[src/rtl/proc_sequencer.sv]
// proc_sequencer: instruction issuer for the 4-register processor.
// Holds a small program memory loaded through a write port. On Start it issues
// each stored instruction in order: one-cycle w pulse, operands held until the
// processor answers with Done, one spacer cycle, then the next instruction.
// All outputs are registered; the timeout counter flags a processor that never
// answers.
module proc_sequencer #(
    parameter int DEPTH   = 16,
    parameter int AW      = 4,
    parameter int TIMEOUT = 15
) (
    input  logic          Clock,
    input  logic          Reset,
    input  logic          LoadEn,
    input  logic [AW-1:0] LoadAddr,
    input  logic [13:0]   LoadWord,
    input  logic [AW:0]   Length,
    input  logic          Start,
    input  logic          ProcDone,
    output logic          w,
    output logic [1:0]    F,
    output logic [1:0]    Rx,
    output logic [1:0]    Ry,
    output logic [7:0]    Data,
    output logic          Busy,
    output logic          Halted,
    output logic          Error,
    output logic [AW:0]   PC
);

    localparam int CW = $clog2(TIMEOUT + 1);

    typedef enum logic [2:0] {
        IDLE  = 3'd0,
        ISSUE = 3'd1,
        WAIT  = 3'd2,
        NEXT  = 3'd3,
        HALT  = 3'd4,
        ERROR = 3'd5
    } state_t;

    state_t        state;
    state_t        state_nx;
    logic [13:0]   mem [DEPTH];
    logic [AW:0]   len;
    logic [AW:0]   len_nx;
    logic [AW:0]   len_sat;
    logic [AW:0]   pc_nx;
    logic [CW-1:0] cnt;
    logic          idle_like;
    logic          w_nx;
    logic          busy_nx;
    logic          halted_nx;
    logic          error_nx;
    logic [13:0]   word_nx;

    // Length requests beyond the memory depth run the whole memory once.
    always_comb begin
        len_sat = (Length > (AW+1)'(DEPTH)) ? (AW+1)'(DEPTH) : Length;
    end

    // States that accept Start and program loads.
    always_comb begin
        idle_like = (state == IDLE) || (state == HALT) || (state == ERROR);
    end

    // Program memory write; a simultaneous Start takes precedence and drops the load.
    always_ff @(posedge Clock) begin
        if (LoadEn && idle_like && !Start) begin
            mem[LoadAddr] <= LoadWord;
        end
    end

    // Next state, next program counter and latched run length.
    always_comb begin
        state_nx = state;
        pc_nx    = PC;
        len_nx   = len;
        case (state)
            IDLE, HALT, ERROR: begin
                if (Start) begin
                    len_nx   = len_sat;
                    pc_nx    = '0;
                    state_nx = (len_sat != '0) ? ISSUE : HALT;
                end
            end
            ISSUE: state_nx = WAIT;
            WAIT: begin
                if (ProcDone) begin
                    state_nx = NEXT;
                end else if (cnt == CW'(TIMEOUT)) begin
                    state_nx = ERROR;
                end
            end
            NEXT: begin
                pc_nx    = PC + 1'b1;
                state_nx = (pc_nx == len) ? HALT : ISSUE;
            end
            default: state_nx = IDLE;
        endcase
    end

    // Output values for the coming cycle, derived from the state being entered.
    always_comb begin
        w_nx      = (state_nx == ISSUE);
        busy_nx   = (state_nx == ISSUE) || (state_nx == WAIT) || (state_nx == NEXT);
        halted_nx = (state_nx == HALT);
        error_nx  = (state_nx == ERROR);
        word_nx   = {F, Rx, Ry, Data};
        if (state_nx == ISSUE) begin
            word_nx = mem[pc_nx[AW-1:0]];
        end
    end

    // State, outputs and timeout counter registers.
    always_ff @(posedge Clock or posedge Reset) begin
        if (Reset) begin
            state  <= IDLE;
            PC     <= '0;
            len    <= '0;
            cnt    <= '0;
            w      <= 1'b0;
            Busy   <= 1'b0;
            Halted <= 1'b0;
            Error  <= 1'b0;
            F      <= '0;
            Rx     <= '0;
            Ry     <= '0;
            Data   <= '0;
        end else begin
            state  <= state_nx;
            PC     <= pc_nx;
            len    <= len_nx;
            w      <= w_nx;
            Busy   <= busy_nx;
            Halted <= halted_nx;
            Error  <= error_nx;
            {F, Rx, Ry, Data} <= word_nx;
            // Counter is zero during the w cycle and counts every cycle after it.
            if (state_nx == ISSUE) begin
                cnt <= '0;
            end else if (state_nx == WAIT) begin
                cnt <= cnt + 1'b1;
            end
        end
    end

endmodule

[config.mk]
export PLATFORM = asap7
export DESIGN_NAME = proc_sequencer
export DESIGN_NICKNAME = d
export VERILOG_FILES = /design/src/rtl/proc_sequencer.sv
export SDC_FILE = /design/constraint.sdc
export NUM_CORES = 1
export LEC_CHECK = 0
export BUFFER_PORTS_ARGS = -buffer_cell BUFx2_ASAP7_75t_R
export CORE_UTILIZATION = 50
export CORNER = BC
export CTS_CLUSTER_DIAMETER = 40
export DETAILED_ROUTE_END_ITERATION = 7
export PLACE_DENSITY = 0.69
export REMOVE_ABC_BUFFERS = 1
export SLEW_MARGIN = 10
export SYNTH_ARGS = -nofsm -noshare
export SYNTH_HDL_FRONTEND = slang
export SYNTH_SLANG_ARGS = --single-unit
[constraint.sdc]
# times in ps, capacitances in fF
create_clock -name Clock -period 289 [get_ports Clock]
set_input_delay 43.35 -clock Clock [delete_from_list [all_inputs] [get_ports Clock]]
set_output_delay 43.35 -clock Clock [all_outputs]
set_load 3 [all_outputs]
==> results_dict.tcl, run 1 <==
set metrics [dict create \
    floorplan.die.width_um 21.00 \
    fill_cells 1806 \
    cts.reportedPaths.clkPinSlew_ps 13 \
    drt-wirelength-per-cell_um 2.376 \
    fmax_ghz 3.520 \
    layoutNonFillerInstCount 1556 \
    yosysSeqAreaShare_pct 43.52 \
    num-nets-final 1422 \
    critPathKind "reg2reg" \
    timing.clock.skew_ps 5.569 \
    dpl_ws_ps 11.56 \
    power_per_unit_of_standard_cell_area_nw_per_um2 32580 \
    routed-wl-m3_um 1761 \
    worst-endpoint-arrival_ps 343 \
    netlist_area_um2 180.6 \
    htree_num_levels 1 \
    final-hold-violation-count 0 \
    cts_root_buffer "BUFx4_ASAP7_75t_R" \
    global_route_wire_length_before_repair_um 5698 \
    drt-pass1-iter-count 4 \
    worst_ir_drop_vdd_mv 8.596 \
    cp_max_fo 18 \
    globalRouteOverflowTotal 0 \
    final_count_of_negative_setup_slack_endpoints 0 \
    worst_slack_ps 4.872 \
    placement_rows 70 \
    post-route-drc-count 0 \
    endpoint_class_of_the_critical_path "flip-flop" \
    syn2layout_area_growth_pct 8.260 \
    placeable_core_area_um2 358.2 \
    grtUsageTotal_pct 10.11 \
    number_of_i_o_port_buffers 50 \
    gp_congestion 0.5614 \
    worstPathRequired_ps 348 \
    proportion_of_layout_cells_with_a_drive_suffix_above_1_pct 33.76 \
    critical_path.startpoint_type "flip-flop" \
    static-leakage-power_nw 127.4 \
    placed_area_um2 185.9 \
    maximum_number_of_pins_on_one_net_before_global_route_repair 57 \
    fin_crit_ps 284.1 \
    clock_latency_reported_for_the_late_side_of_the_worst_skew_pair_ps 76 \
    routed-via-count 12000 \
    route.layer.m2.wl_um 1534 \
    layout_common_cells "NAND2x1_ASAP7_75t_R, DFFHQNx1_ASAP7_75t_R, OA21x2_ASAP7_75t_R, AO21x1_ASAP7_75t_R, BUFx2_ASAP7_75t_R" \
    status "completed" \
    antenna_cells 0 \
    placed_cells 1476 \
    cts-buffers-inserted 30 \
    cts_tree "done" \
    postSynthAreaPerCell_um2 0.1381 \
    die_area_um2 441.1 \
    vias_in_the_first_global_route 10660 \
    post-route-cell-area_um2 195.5 \
    syn_inst 1308 \
    floorplan.die.height_um 21.00 \
    cts.sinks 259 \
    post-dp-hpwl_um 2190 \
    layout_commonest_cell "NAND2x1_ASAP7_75t_R" \
    design.portCount 51 \
    cts.path.max_buffers 3 \
    initial_core_util_pct 50.41 \
    total_length_of_routed_wires_um 3697 \
    yosys_register_bits 259 \
    viasPerCell 7.711 \
    m4_length_um 320 \
    worstRegToRegCells 9 \
    synth_cell_types 47 \
    timing.max_slew.rel_slack_pct 69.40 \
    ant_nets 0 \
    drt_iter0_markers 297 \
    worst_pin_slew_ps 97.93 \
    maxSlewViolCount 0 \
    rsz0062_at_grt "no" \
    timing.max_cap.violations 0 \
    hp-class "in2async" \
    timing.final.crit_share_pct 98.31 \
    synth-warning-count 1 \
]
## state kept, by name, summed over array words and instances, names as in the netlist
signal	cells
Busy	1
Data	8
Error	1
F	2
Halted	1
PC	5
Rx	2
Ry	2
cnt	4
len	5
mem	224
state	3
w	1
## power breakdown
part | internal [W] | leakage, nW | switching, W
sequential | 0.00220 | 33.8 | 0.000378
clock | 0.000613 | 6.09 | 0.000485
combinational | 0.00139 | 87.4 | 0.00130
## Yosys cell counts (all sizes together)
| master | instances | area share (%) |
|---|---|---|
| AND4 | 1 | 0.057 |
| XNOR2 | 6 | 0.55 |
| AO21 | 110 | 5.3 |
| DFFHQN | 224 | 36 |
| NOR3 | 1 | 0.089 |
| OA21 | 188 | 11 |
| NOR2 | 62 | 3.0 |
| OR4 | 4 | 0.23 |
| OA211 | 19 | 1.2 |
| OA22 | 3 | 0.24 |
| OR3 | 2 | 0.097 |
| INV | 45 | 1.2 |
| NAND2 | 256 | 12 |
| AO22 | 1 | 0.073 |
| AND3 | 69 | 3.4 |
| OA31 | 16 | 1.9 |
| OA33 | 13 | 1.0 |
| OR5 | 2 | 0.13 |
| DFFASRHQN | 35 | 7.3 |
| OR2 | 5 | 0.29 |
| OAI21 | 4 | 0.26 |
| XOR2 | 2 | 0.18 |
| AND5 | 2 | 0.13 |
| AOI211 | 2 | 0.19 |
| AND2 | 36 | 1.7 |
| TIEHI | 1 | 0.024 |
| NAND3 | 2 | 0.18 |
| BUF | 109 | 5.6 |
| AO32 | 15 | 0.97 |
| AO221 | 15 | 1.2 |
| AOI21 | 42 | 2.7 |
| AO211 | 1 | 0.13 |
| OAI22 | 1 | 0.081 |
| AOI22 | 14 | 1.1 |
## metrics by stage
stage          util (%)  TNS (ps)  power, W  hold slack [ps]
4_1_cts           54.52         0  0.006370            4.377
2_1_floorplan         -     -5080  0.004788            43.16
3_5_place_dp      51.88         0  0.005286            44.05
5_1_grt           54.57         0  0.006565            1.456
6_report          54.57         0  0.006369            4.394
3_3_place_gp      51.88         0  0.005273            44.24
## layout make-up
class / instances / area (µm²) / area share, %
multi-input cells: 894 / 89.74 / 45.91
flip-flops and latches: 259 / 78.59 / 40.20
repair buffers: 129 / 11.77 / 6.019
clock buffers: 52 / 7.232 / 3.699
well taps: 140 / 4.082 / 2.088
inverters: 45 / 2.158 / 1.104
tie cells: 35 / 1.531 / 0.7831
clock inverters: 2 / 0.3937 / 0.2014
## critical path: stages, from the launching register on
cell	delay, ps
DFFASRHQNx1_ASAP7_75t_R	53
BUFx3_ASAP7_75t_R	24
OR4x1_ASAP7_75t_R	30
XNOR2x1_ASAP7_75t_R	22
XNOR2x1_ASAP7_75t_R	18
OA211x2_ASAP7_75t_R	32
AO211x2_ASAP7_75t_R	22
BUFx6f_ASAP7_75t_R	19
NAND2x1_ASAP7_75t_R	13
OA31x2_ASAP7_75t_R	21
## kinds of logic (layout without fill, tap and decap cells)
| logic type | after synthesis | after routing | share of synthesized area [%] |
|---|---|---|---|
| simple gates | 442 | 442 | 21.78 |
| xor+xnor | 8 | 8 | 0.7267 |
| compound gates | 444 | 444 | 27.17 |
| flops | 259 | 259 | 43.52 |
| other cells | 1 | 35 | 0.02422 |
| buf+inv | 154 | 228 | 6.774 |
## metal layers
layer / global-route usage [%] / share of wire [%] / vias up
M3: 20.39 / 48 / 561
M1: - / - / 4619
M5: 1.884 / 2.2 / 0
M2: 25.30 / 41 / 6734
M4: 1.640 / 8.7 / 84
M7: 0 / 0 / -
M6: 0 / 0 / 0
## worst paths after layout
| kind | to | slack, ps | from |
|---|---|---|---|
| setup / recovery | Data[6] | 5 | PC[0] |
| hold / removal | Data[1] | 4 | Reset |
| setup reg to reg | Data[6] | 5 | PC[0] |
| hold reg to reg | mem[3][8] | 45 | mem[3][8] |
| max in group asynchronous | Data[3] | 255 | Reset |
| min in group Clock | mem[11][0] | 10 | LoadWord[0] |
## timing repair
item	4_1_cts	5_1_grt
setup buffers	0	1
hold buffers	25	0
hold endpoints to repair	245	0
resized for setup	0	1
endpoints found under the setup margin	0	14
(Power assumes the default switching activity.)
==> run 2, diff against run 1 <==
--- a/config.mk
+++ b/config.mk
@@ -5,6 +5,7 @@
 export SDC_FILE = /design/constraint.sdc
 export NUM_CORES = 1
 export LEC_CHECK = 0
+export ABC_AREA = 1
 export BUFFER_PORTS_ARGS = -buffer_cell BUFx2_ASAP7_75t_R
 export CORE_UTILIZATION = 50
 export CORNER = BC
==> results_dict.tcl, run 2 <==
set metrics [dict create \
    power.share.combinational_pct 52.2 \
    timing.critical_path.from "PC[0]" \
    cts.sinks 259 \
    layout_commonest_cell "DFFHQNx1_ASAP7_75t_R" \
    switchingPower_w 0.002922 \
    timing.critical_path.cells "NOR2x2 -> NAND2x2 -> NOR2x2 -> NAND2x1 -> AOI21x1 -> NOR2x1 -> OAI21x1 -> AOI21x1 -> BUFx3 -> AOI21x1 -> AOI21x1" \
    post-route-drc-count 0 \
    critPathKind "reg2reg" \
    cpPeakStageDelay_ps 70 \
    power.switching_fraction_pct 40.40 \
    route.layer.m2.wl_um 1565 \
    worst_slack_ps 10.53 \
    worst_r2r_startpoint "PC[0]" \
    drt-wirelength-per-cell_um 2.031 \
    globalRouteOverflowTotal 0 \
    synth.most_common_cell "DFFHQNx1_ASAP7_75t_R" \
    design.portCount 51 \
    postSynthAreaPerCell_um2 0.1253 \
    fill_cells 2064 \
    worst_ir_drop_vdd_mv 12.15 \
    top_regs "mem (224), Data (8)" \
    post-synth-top-area-fraction_pct 34.08 \
    timing.final.crit_share_pct 96.35 \
    syn2layout_area_growth_pct 11.42 \
    whs_ps 0.06720 \
    critical_path.startpoint_type "flip-flop" \
    hp-class "in2async" \
    synth_async_sr_flop_share_pct 13.51 \
    cts_tree "done" \
    placed_cells 1749 \
    static-leakage-power_nw 128.6 \
    synth_ff_type "DFFHQNx1_ASAP7_75t_R" \
    seq_power_share_pct 31.9 \
    max_ffs_per_register 224 \
    synthDominantAreaCellType "DFFHQNx1_ASAP7_75t_R" \
    seq_area_um2 78.59 \
    post-dp-hpwl_um 2556 \
    floorplan.die.height_um 21.58 \
    cell_type_with_the_highest_occurrence_count_on_the_critical_path "AOI21x1_ASAP7_75t_R" \
    initial_core_util_pct 50.44 \
    synth-warning-count 1 \
    dpl_ws_ps 14.10 \
    number_of_i_o_port_buffers 50 \
    layout_common_cells "DFFHQNx1_ASAP7_75t_R, NOR2x1_ASAP7_75t_R, INVx1_ASAP7_75t_R, NAND2x1_ASAP7_75t_R, AO21x1_ASAP7_75t_R" \
    routed-wl-m3_um 1790 \
    die_area_um2 465.7 \
    power_per_unit_of_standard_cell_area_nw_per_um2 33860 \
    proportion_of_layout_cells_with_a_drive_suffix_above_1_pct 24.81 \
    final_count_of_negative_setup_slack_endpoints 0 \
    yosys_register_bits 259 \
    status "completed" \
    timing.max_cap.violations 0 \
    maximum_number_of_pins_on_one_net_before_global_route_repair 36 \
    multi_input_gate_area_um2 96.97 \
    registers.top_by_ff_count "mem" \
    total_length_of_routed_wires_um 3763 \
    floorplan.die.width_um 21.58 \
    placeable_core_area_um2 380.0 \
    syn_inst 1530 \
    rsz0062_at_grt "no" \
    yosysSeqAreaShare_pct 41.00 \
    m4_length_um 341 \
    ant_nets 0 \
    vias_in_the_first_global_route 11510 \
    endpoint_class_of_the_critical_path "flip-flop" \
    fmax_ghz 3.591 \
    post_synth_top_cells "DFFHQNx1_ASAP7_75t_R, NOR2x1_ASAP7_75t_R, INVx1_ASAP7_75t_R, NAND2x1_ASAP7_75t_R, AO21x1_ASAP7_75t_R" \
    totalPowerFinal_w 0.007232 \
    netlist_top_cells_area "DFFHQNx1_ASAP7_75t_R, NOR2x1_ASAP7_75t_R, NAND2x1_ASAP7_75t_R, AO21x1_ASAP7_75t_R, DFFASRHQNx1_ASAP7_75t_R" \
    tns_ps 0 \
    timing.max_slew.rel_slack_pct 62.92 \
    r2r_end "Ry[0]" \
    viasPerCell 6.936 \
    power.share.clock_pct 15.9 \
    cts.reportedPaths.clkPinSlew_ps 12 \
    drt-pass1-iter-count 3 \
    r2r_slack_ps 11 \
    global_route_wire_length_before_repair_um 5939 \
    cp_slowest_cell "DFFASRHQNx1_ASAP7_75t_R" \
    placement_rows 72 \
    fin_crit_ps 278.5 \
    maxSlewViolCount 0 \
    critical-path-top-delay-family "simple AND/OR/NAND/NOR gates" \
    cts.path.max_buffers 3 \
    netlist_area_um2 191.7 \
    critical_path_cell_count 11 \
    antenna_cells 0 \
    worstPathRequired_ps 351 \
    layoutNonFillerInstCount 1853 \
    timing.clock.skew_ps 5.770 \
    clock_latency_reported_for_the_late_side_of_the_worst_skew_pair_ps 78 \
    drt_iter0_markers 214 \
    cp_max_fo 15 \
    synth_cell_types 37 \
    timing.critical_path.buf_inv 1 \
    num-nets-final 1712 \
    grtUsageTotal_pct 9.990 \
    cts-buffers-inserted 31 \
    worst-endpoint-arrival_ps 340 \
    htree_num_levels 1 \
    worstRegToRegCells 11 \
    final-hold-violation-count 0 \
    crit_end "Ry[0]" \
    power.internal_w 0.004310 \
    gp_congestion 0.5713 \
    worst_pin_slew_ps 118.7 \
    routed-via-count 12850 \
    cts_root_buffer "BUFx4_ASAP7_75t_R" \
]
## run 2: changes by cell type after synthesis, sizes merged, moves of 14 or more
| cell | previous run | this run |
|---|---|---|
| NOR2 | 62 | 225 |
| INV | 45 | 204 |
| OAI21 | 4 | 108 |
| NAND2 | 256 | 184 |
| AND3 | 69 | 8 |
| OA21 | 188 | 127 |
| AOI21 | 42 | 96 |
| AO21 | 110 | 156 |
| BUF | 109 | 87 |
| OA211 | 19 | 0 |
| OA31 | 16 | 0 |
| AO221 | 15 | 0 |
| AO32 | 15 | 1 |
## run 2: stage by stage
step	instance area [µm²]	utilization (%)
after floorplan	186.1	-
after global placement	201.9	53.14
after detailed placement	201.9	53.14
after CTS	213.4	56.15
after global routing	213.6	56.20
final	213.6	56.20
## run 2: final cells by class
class	count	share of cell area, %
multi-input combinational	979	45.41
sequential	259	36.80
timing repair buffer	174	7.053
inverter	204	4.233
clock buffer	54	3.571
tap	144	1.966
tie	35	0.7169
clock inverter	4	0.2526
## run 2: cells by family (layout without fill, tap and decap cells)
kind of cell	after synthesis	count (layout)	share of synthesized area [%]
AO/OA/AOI/OAI	510	510	28.21
AND/OR/NAND/NOR	465	465	22.04
buffers and inverters	291	436	8.383
flip-flops	259	259	41.00
XOR/XNOR	4	4	0.3423
other	1	35	0.02282
## run 2: power by group through the flow
stage / logic [W] / registers (W) / clock network [W]
global placement: 0.00371 / 0.00236 / 0
finish: 0.00377 / 0.00231 / 0.00115
global route: 0.00395 / 0.00233 / 0.00121
detailed placement: 0.00374 / 0.00236 / 0
floorplan: 0.00297 / 0.00233 / 0
CTS: 0.00378 / 0.00231 / 0.00116
## run 2: worst register-to-register path: cells and delay by family (launching register included)
family                 cells  stage delay (ps)
AO/OA/AOI/OAI              5               72
buffers and inverters      1               36
AND/OR/NAND/NOR            5               85
flip-flops                 1               70
## run 2: timing repair
item,in CTS,in global routing
setup buffers,0,1
hold endpoints to repair,120,0
hold buffers,45,0
resized for setup,0,1
endpoints found under the setup margin,0,2
## run 2: worst min-delay path by stage
stage,from,endpoint,slack (ps)
finish,Reset,Ry[0],0.07
global placement,cnt[3],cnt[3],44
global route,Reset,Ry[1],0.8
floorplan,cnt[3],cnt[3],42
detailed placement,mem[8][3],mem[8][3],44
CTS,Reset,Ry[0],2
## run 2: routing by layer
layer | global-route usage [%] | share of wire [%] | vias to the layer above
M7 | 0 | 0 | -
M6 | 0 | 0 | 0
M3 | 20.10 | 48 | 568
M5 | 1.508 | 1.8 | 0
M4 | 1.795 | 9.1 | 72
M2 | 25.23 | 42 | 7068
M1 | - | - | 5144
==> run 3, diff against run 2 <==
--- a/config.mk
+++ b/config.mk
@@ -6,7 +6,7 @@
 export NUM_CORES = 1
 export LEC_CHECK = 0
 export ABC_AREA = 1
-export BUFFER_PORTS_ARGS = -buffer_cell BUFx2_ASAP7_75t_R
+export BUFFER_PORTS_ARGS = -buffer_cell BUFx3_ASAP7_75t_R
 export CORE_UTILIZATION = 50
 export CORNER = BC
 export CTS_CLUSTER_DIAMETER = 40
==> results_dict.tcl, run 3 (synthesis results as in run 2) <==
set metrics [dict create \
    status "completed" \
    design.portCount 51 \
    final_count_of_negative_setup_slack_endpoints 0 \
    timing.clock.skew_ps 6.252 \
    floorplan.die.height_um 21.58 \
    globalRouteOverflowTotal 0 \
    number_of_i_o_port_buffers 50 \
    m4_length_um 346 \
    die_area_um2 465.7 \
    cp_max_fo 28 \
    viasPerCell 6.958 \
    total_length_of_routed_wires_um 3857 \
    syn2layout_area_growth_pct 11.52 \
    final_util_pct 56.25 \
    cts-buffers-inserted 31 \
    num-nets-final 1706 \
    worst-endpoint-arrival_ps 339 \
    cts_tree "done" \
    routed-wl-m3_um 1879 \
    registers.top_by_ff_count "mem" \
    clock_latency_reported_for_the_late_side_of_the_worst_skew_pair_ps 77 \
    maxSlewViolCount 0 \
    layout_commonest_cell "DFFHQNx1_ASAP7_75t_R" \
    gp_congestion 0.5670 \
    final-hold-violation-count 0 \
    proportion_of_layout_cells_with_a_drive_suffix_above_1_pct 24.50 \
    drt-wirelength-per-cell_um 2.089 \
    vias_in_the_first_global_route 11370 \
    worst_pin_slew_ps 87.79 \
    worst_slack_ps 9.914 \
    fin_crit_ps 279.1 \
    placed_cells 1741 \
    cts.reportedPaths.clkPinSlew_ps 12 \
    drt-pass1-iter-count 4 \
    worstRegToRegCells 13 \
    static-leakage-power_nw 129.5 \
    critPathKind "reg2reg" \
    layout_common_cells "DFFHQNx1_ASAP7_75t_R, NOR2x1_ASAP7_75t_R, INVx1_ASAP7_75t_R, NAND2x1_ASAP7_75t_R, AO21x1_ASAP7_75t_R" \
    ant_nets 0 \
    timing.max_cap.violations 0 \
    cts.path.max_buffers 3 \
    post-route-drc-count 0 \
    route.layer.m2.wl_um 1560 \
    grtUsageTotal_pct 10.13 \
    layoutNonFillerInstCount 1846 \
    timing.max_slew.rel_slack_pct 72.57 \
    post-dp-hpwl_um 2563 \
    cts.sinks 259 \
    worst_ir_drop_vdd_mv 11.87 \
    hp-class "in2async" \
    endpoint_class_of_the_critical_path "flip-flop" \
    fmax_ghz 3.583 \
    timing.final.crit_share_pct 96.57 \
    critical_path.startpoint_type "flip-flop" \
    cts_root_buffer "BUFx4_ASAP7_75t_R" \
    antenna_cells 0 \
    power_per_unit_of_standard_cell_area_nw_per_um2 33890 \
    drt_iter0_markers 240 \
    max_ffs_per_register 224 \
    routed-via-count 12840 \
    placeable_core_area_um2 380.0 \
    placement_rows 72 \
    maximum_number_of_pins_on_one_net_before_global_route_repair 44 \
    dpl_ws_ps 12.11 \
    top_regs "mem (224), Data (8)" \
    initial_core_util_pct 50.44 \
    worstPathRequired_ps 349 \
    floorplan.die.width_um 21.58 \
    global_route_wire_length_before_repair_um 5979 \
    htree_num_levels 1 \
]
[run 3: cell types whose count changed in the layout (fill, tap and decap cells not counted)]
cell,delta
BUFx2_ASAP7_75t_R,-49
BUFx4f_ASAP7_75t_R,-4
BUFx8_ASAP7_75t_R,+6
BUFx3_ASAP7_75t_R,+43
BUFx10_ASAP7_75t_R,+1
INVx3_ASAP7_75t_R,-1
BUFx12_ASAP7_75t_R,-1
BUFx4_ASAP7_75t_R,-1
INVx5_ASAP7_75t_R,+1
BUFx6f_ASAP7_75t_R,-1
CKINVDCx5p33_ASAP7_75t_R,-1
[run 3: path summary, 6_finish.rpt]
| path | to | from | slack, ps |
|---|---|---|---|
| setup reg to reg | Rx[0] | state[1] | 10 |
| hold / removal | Ry[1] | Reset | 6 |
| hold reg to reg | mem[8][10] | mem[8][10] | 44 |
| max in group asynchronous | cnt[2] | Reset | 210 |
| min in group Clock | PC[4] | Start | 9 |
| setup / recovery | Rx[0] | state[1] | 10 |
[run 3: critical path, stage by stage (launching register included)]
cell and delay (ps):
DFFASRHQNx1_ASAP7_75t_R 46, BUFx6f_ASAP7_75t_R 18, NOR3x2_ASAP7_75t_R 17, INVx2_ASAP7_75t_R 14, NAND2x1_ASAP7_75t_R 13, OAI21x1_ASAP7_75t_R 20, BUFx3_ASAP7_75t_R 26, BUFx6f_ASAP7_75t_R 24
AND2x2_ASAP7_75t_R 24, OAI21x1_ASAP7_75t_R 9, NOR2x1_ASAP7_75t_R 11, NOR2x1_ASAP7_75t_R 13, NOR2x2_ASAP7_75t_R 8, AOI21x1_ASAP7_75t_R 10
[run 3: metrics by stage]
step                setup TNS, ps  hold slack, ps  total power (W)  cell area (µm²)
floorplan                  -10726           42.05         0.005295            186.1
global placement                0           43.65         0.006041            201.9
detailed placement              0           43.72         0.006072            201.9
CTS                             0           2.892         0.007245            213.4
global route              -0.1234           1.700         0.007500            213.8
finish                          0           5.924         0.007244            213.8
[run 3: metal layers]
metal  GRT usage [%]  vias to the layer above  share of wire (%)
M7                 0                        -                  0
M6                 0                        0                  0
M5             1.648                        0                1.8
M4             2.082                       76                9.0
M3             20.77                      548                 49
M2             24.79                     7090                 40
M1                 -                     5130                  -
[run 3: area by class of cell]
cell class,count,area (µm²)
tie,35,1.531
clock inverter,3,0.2479
fill,2020,166.3
timing repair buffer,168,15.31
sequential,259,78.59
tap,144,4.199
multi-input combinational,979,96.97
inverter,204,9.040
clock buffer,54,7.873
[run 3: power by group]
part	internal [W]	switching, W	leakage (nW)
registers	0.00209	0.000211	37.8
logic	0.00157	0.00221	85.0
clock network	0.000674	0.000496	6.72
[run 3: timing repair]
item,4_1_cts,5_1_grt
hold endpoints to repair,98,0
hold buffers,46,0
gates resized for setup,0,2
endpoints found under the setup margin,0,12
setup buffers,0,2
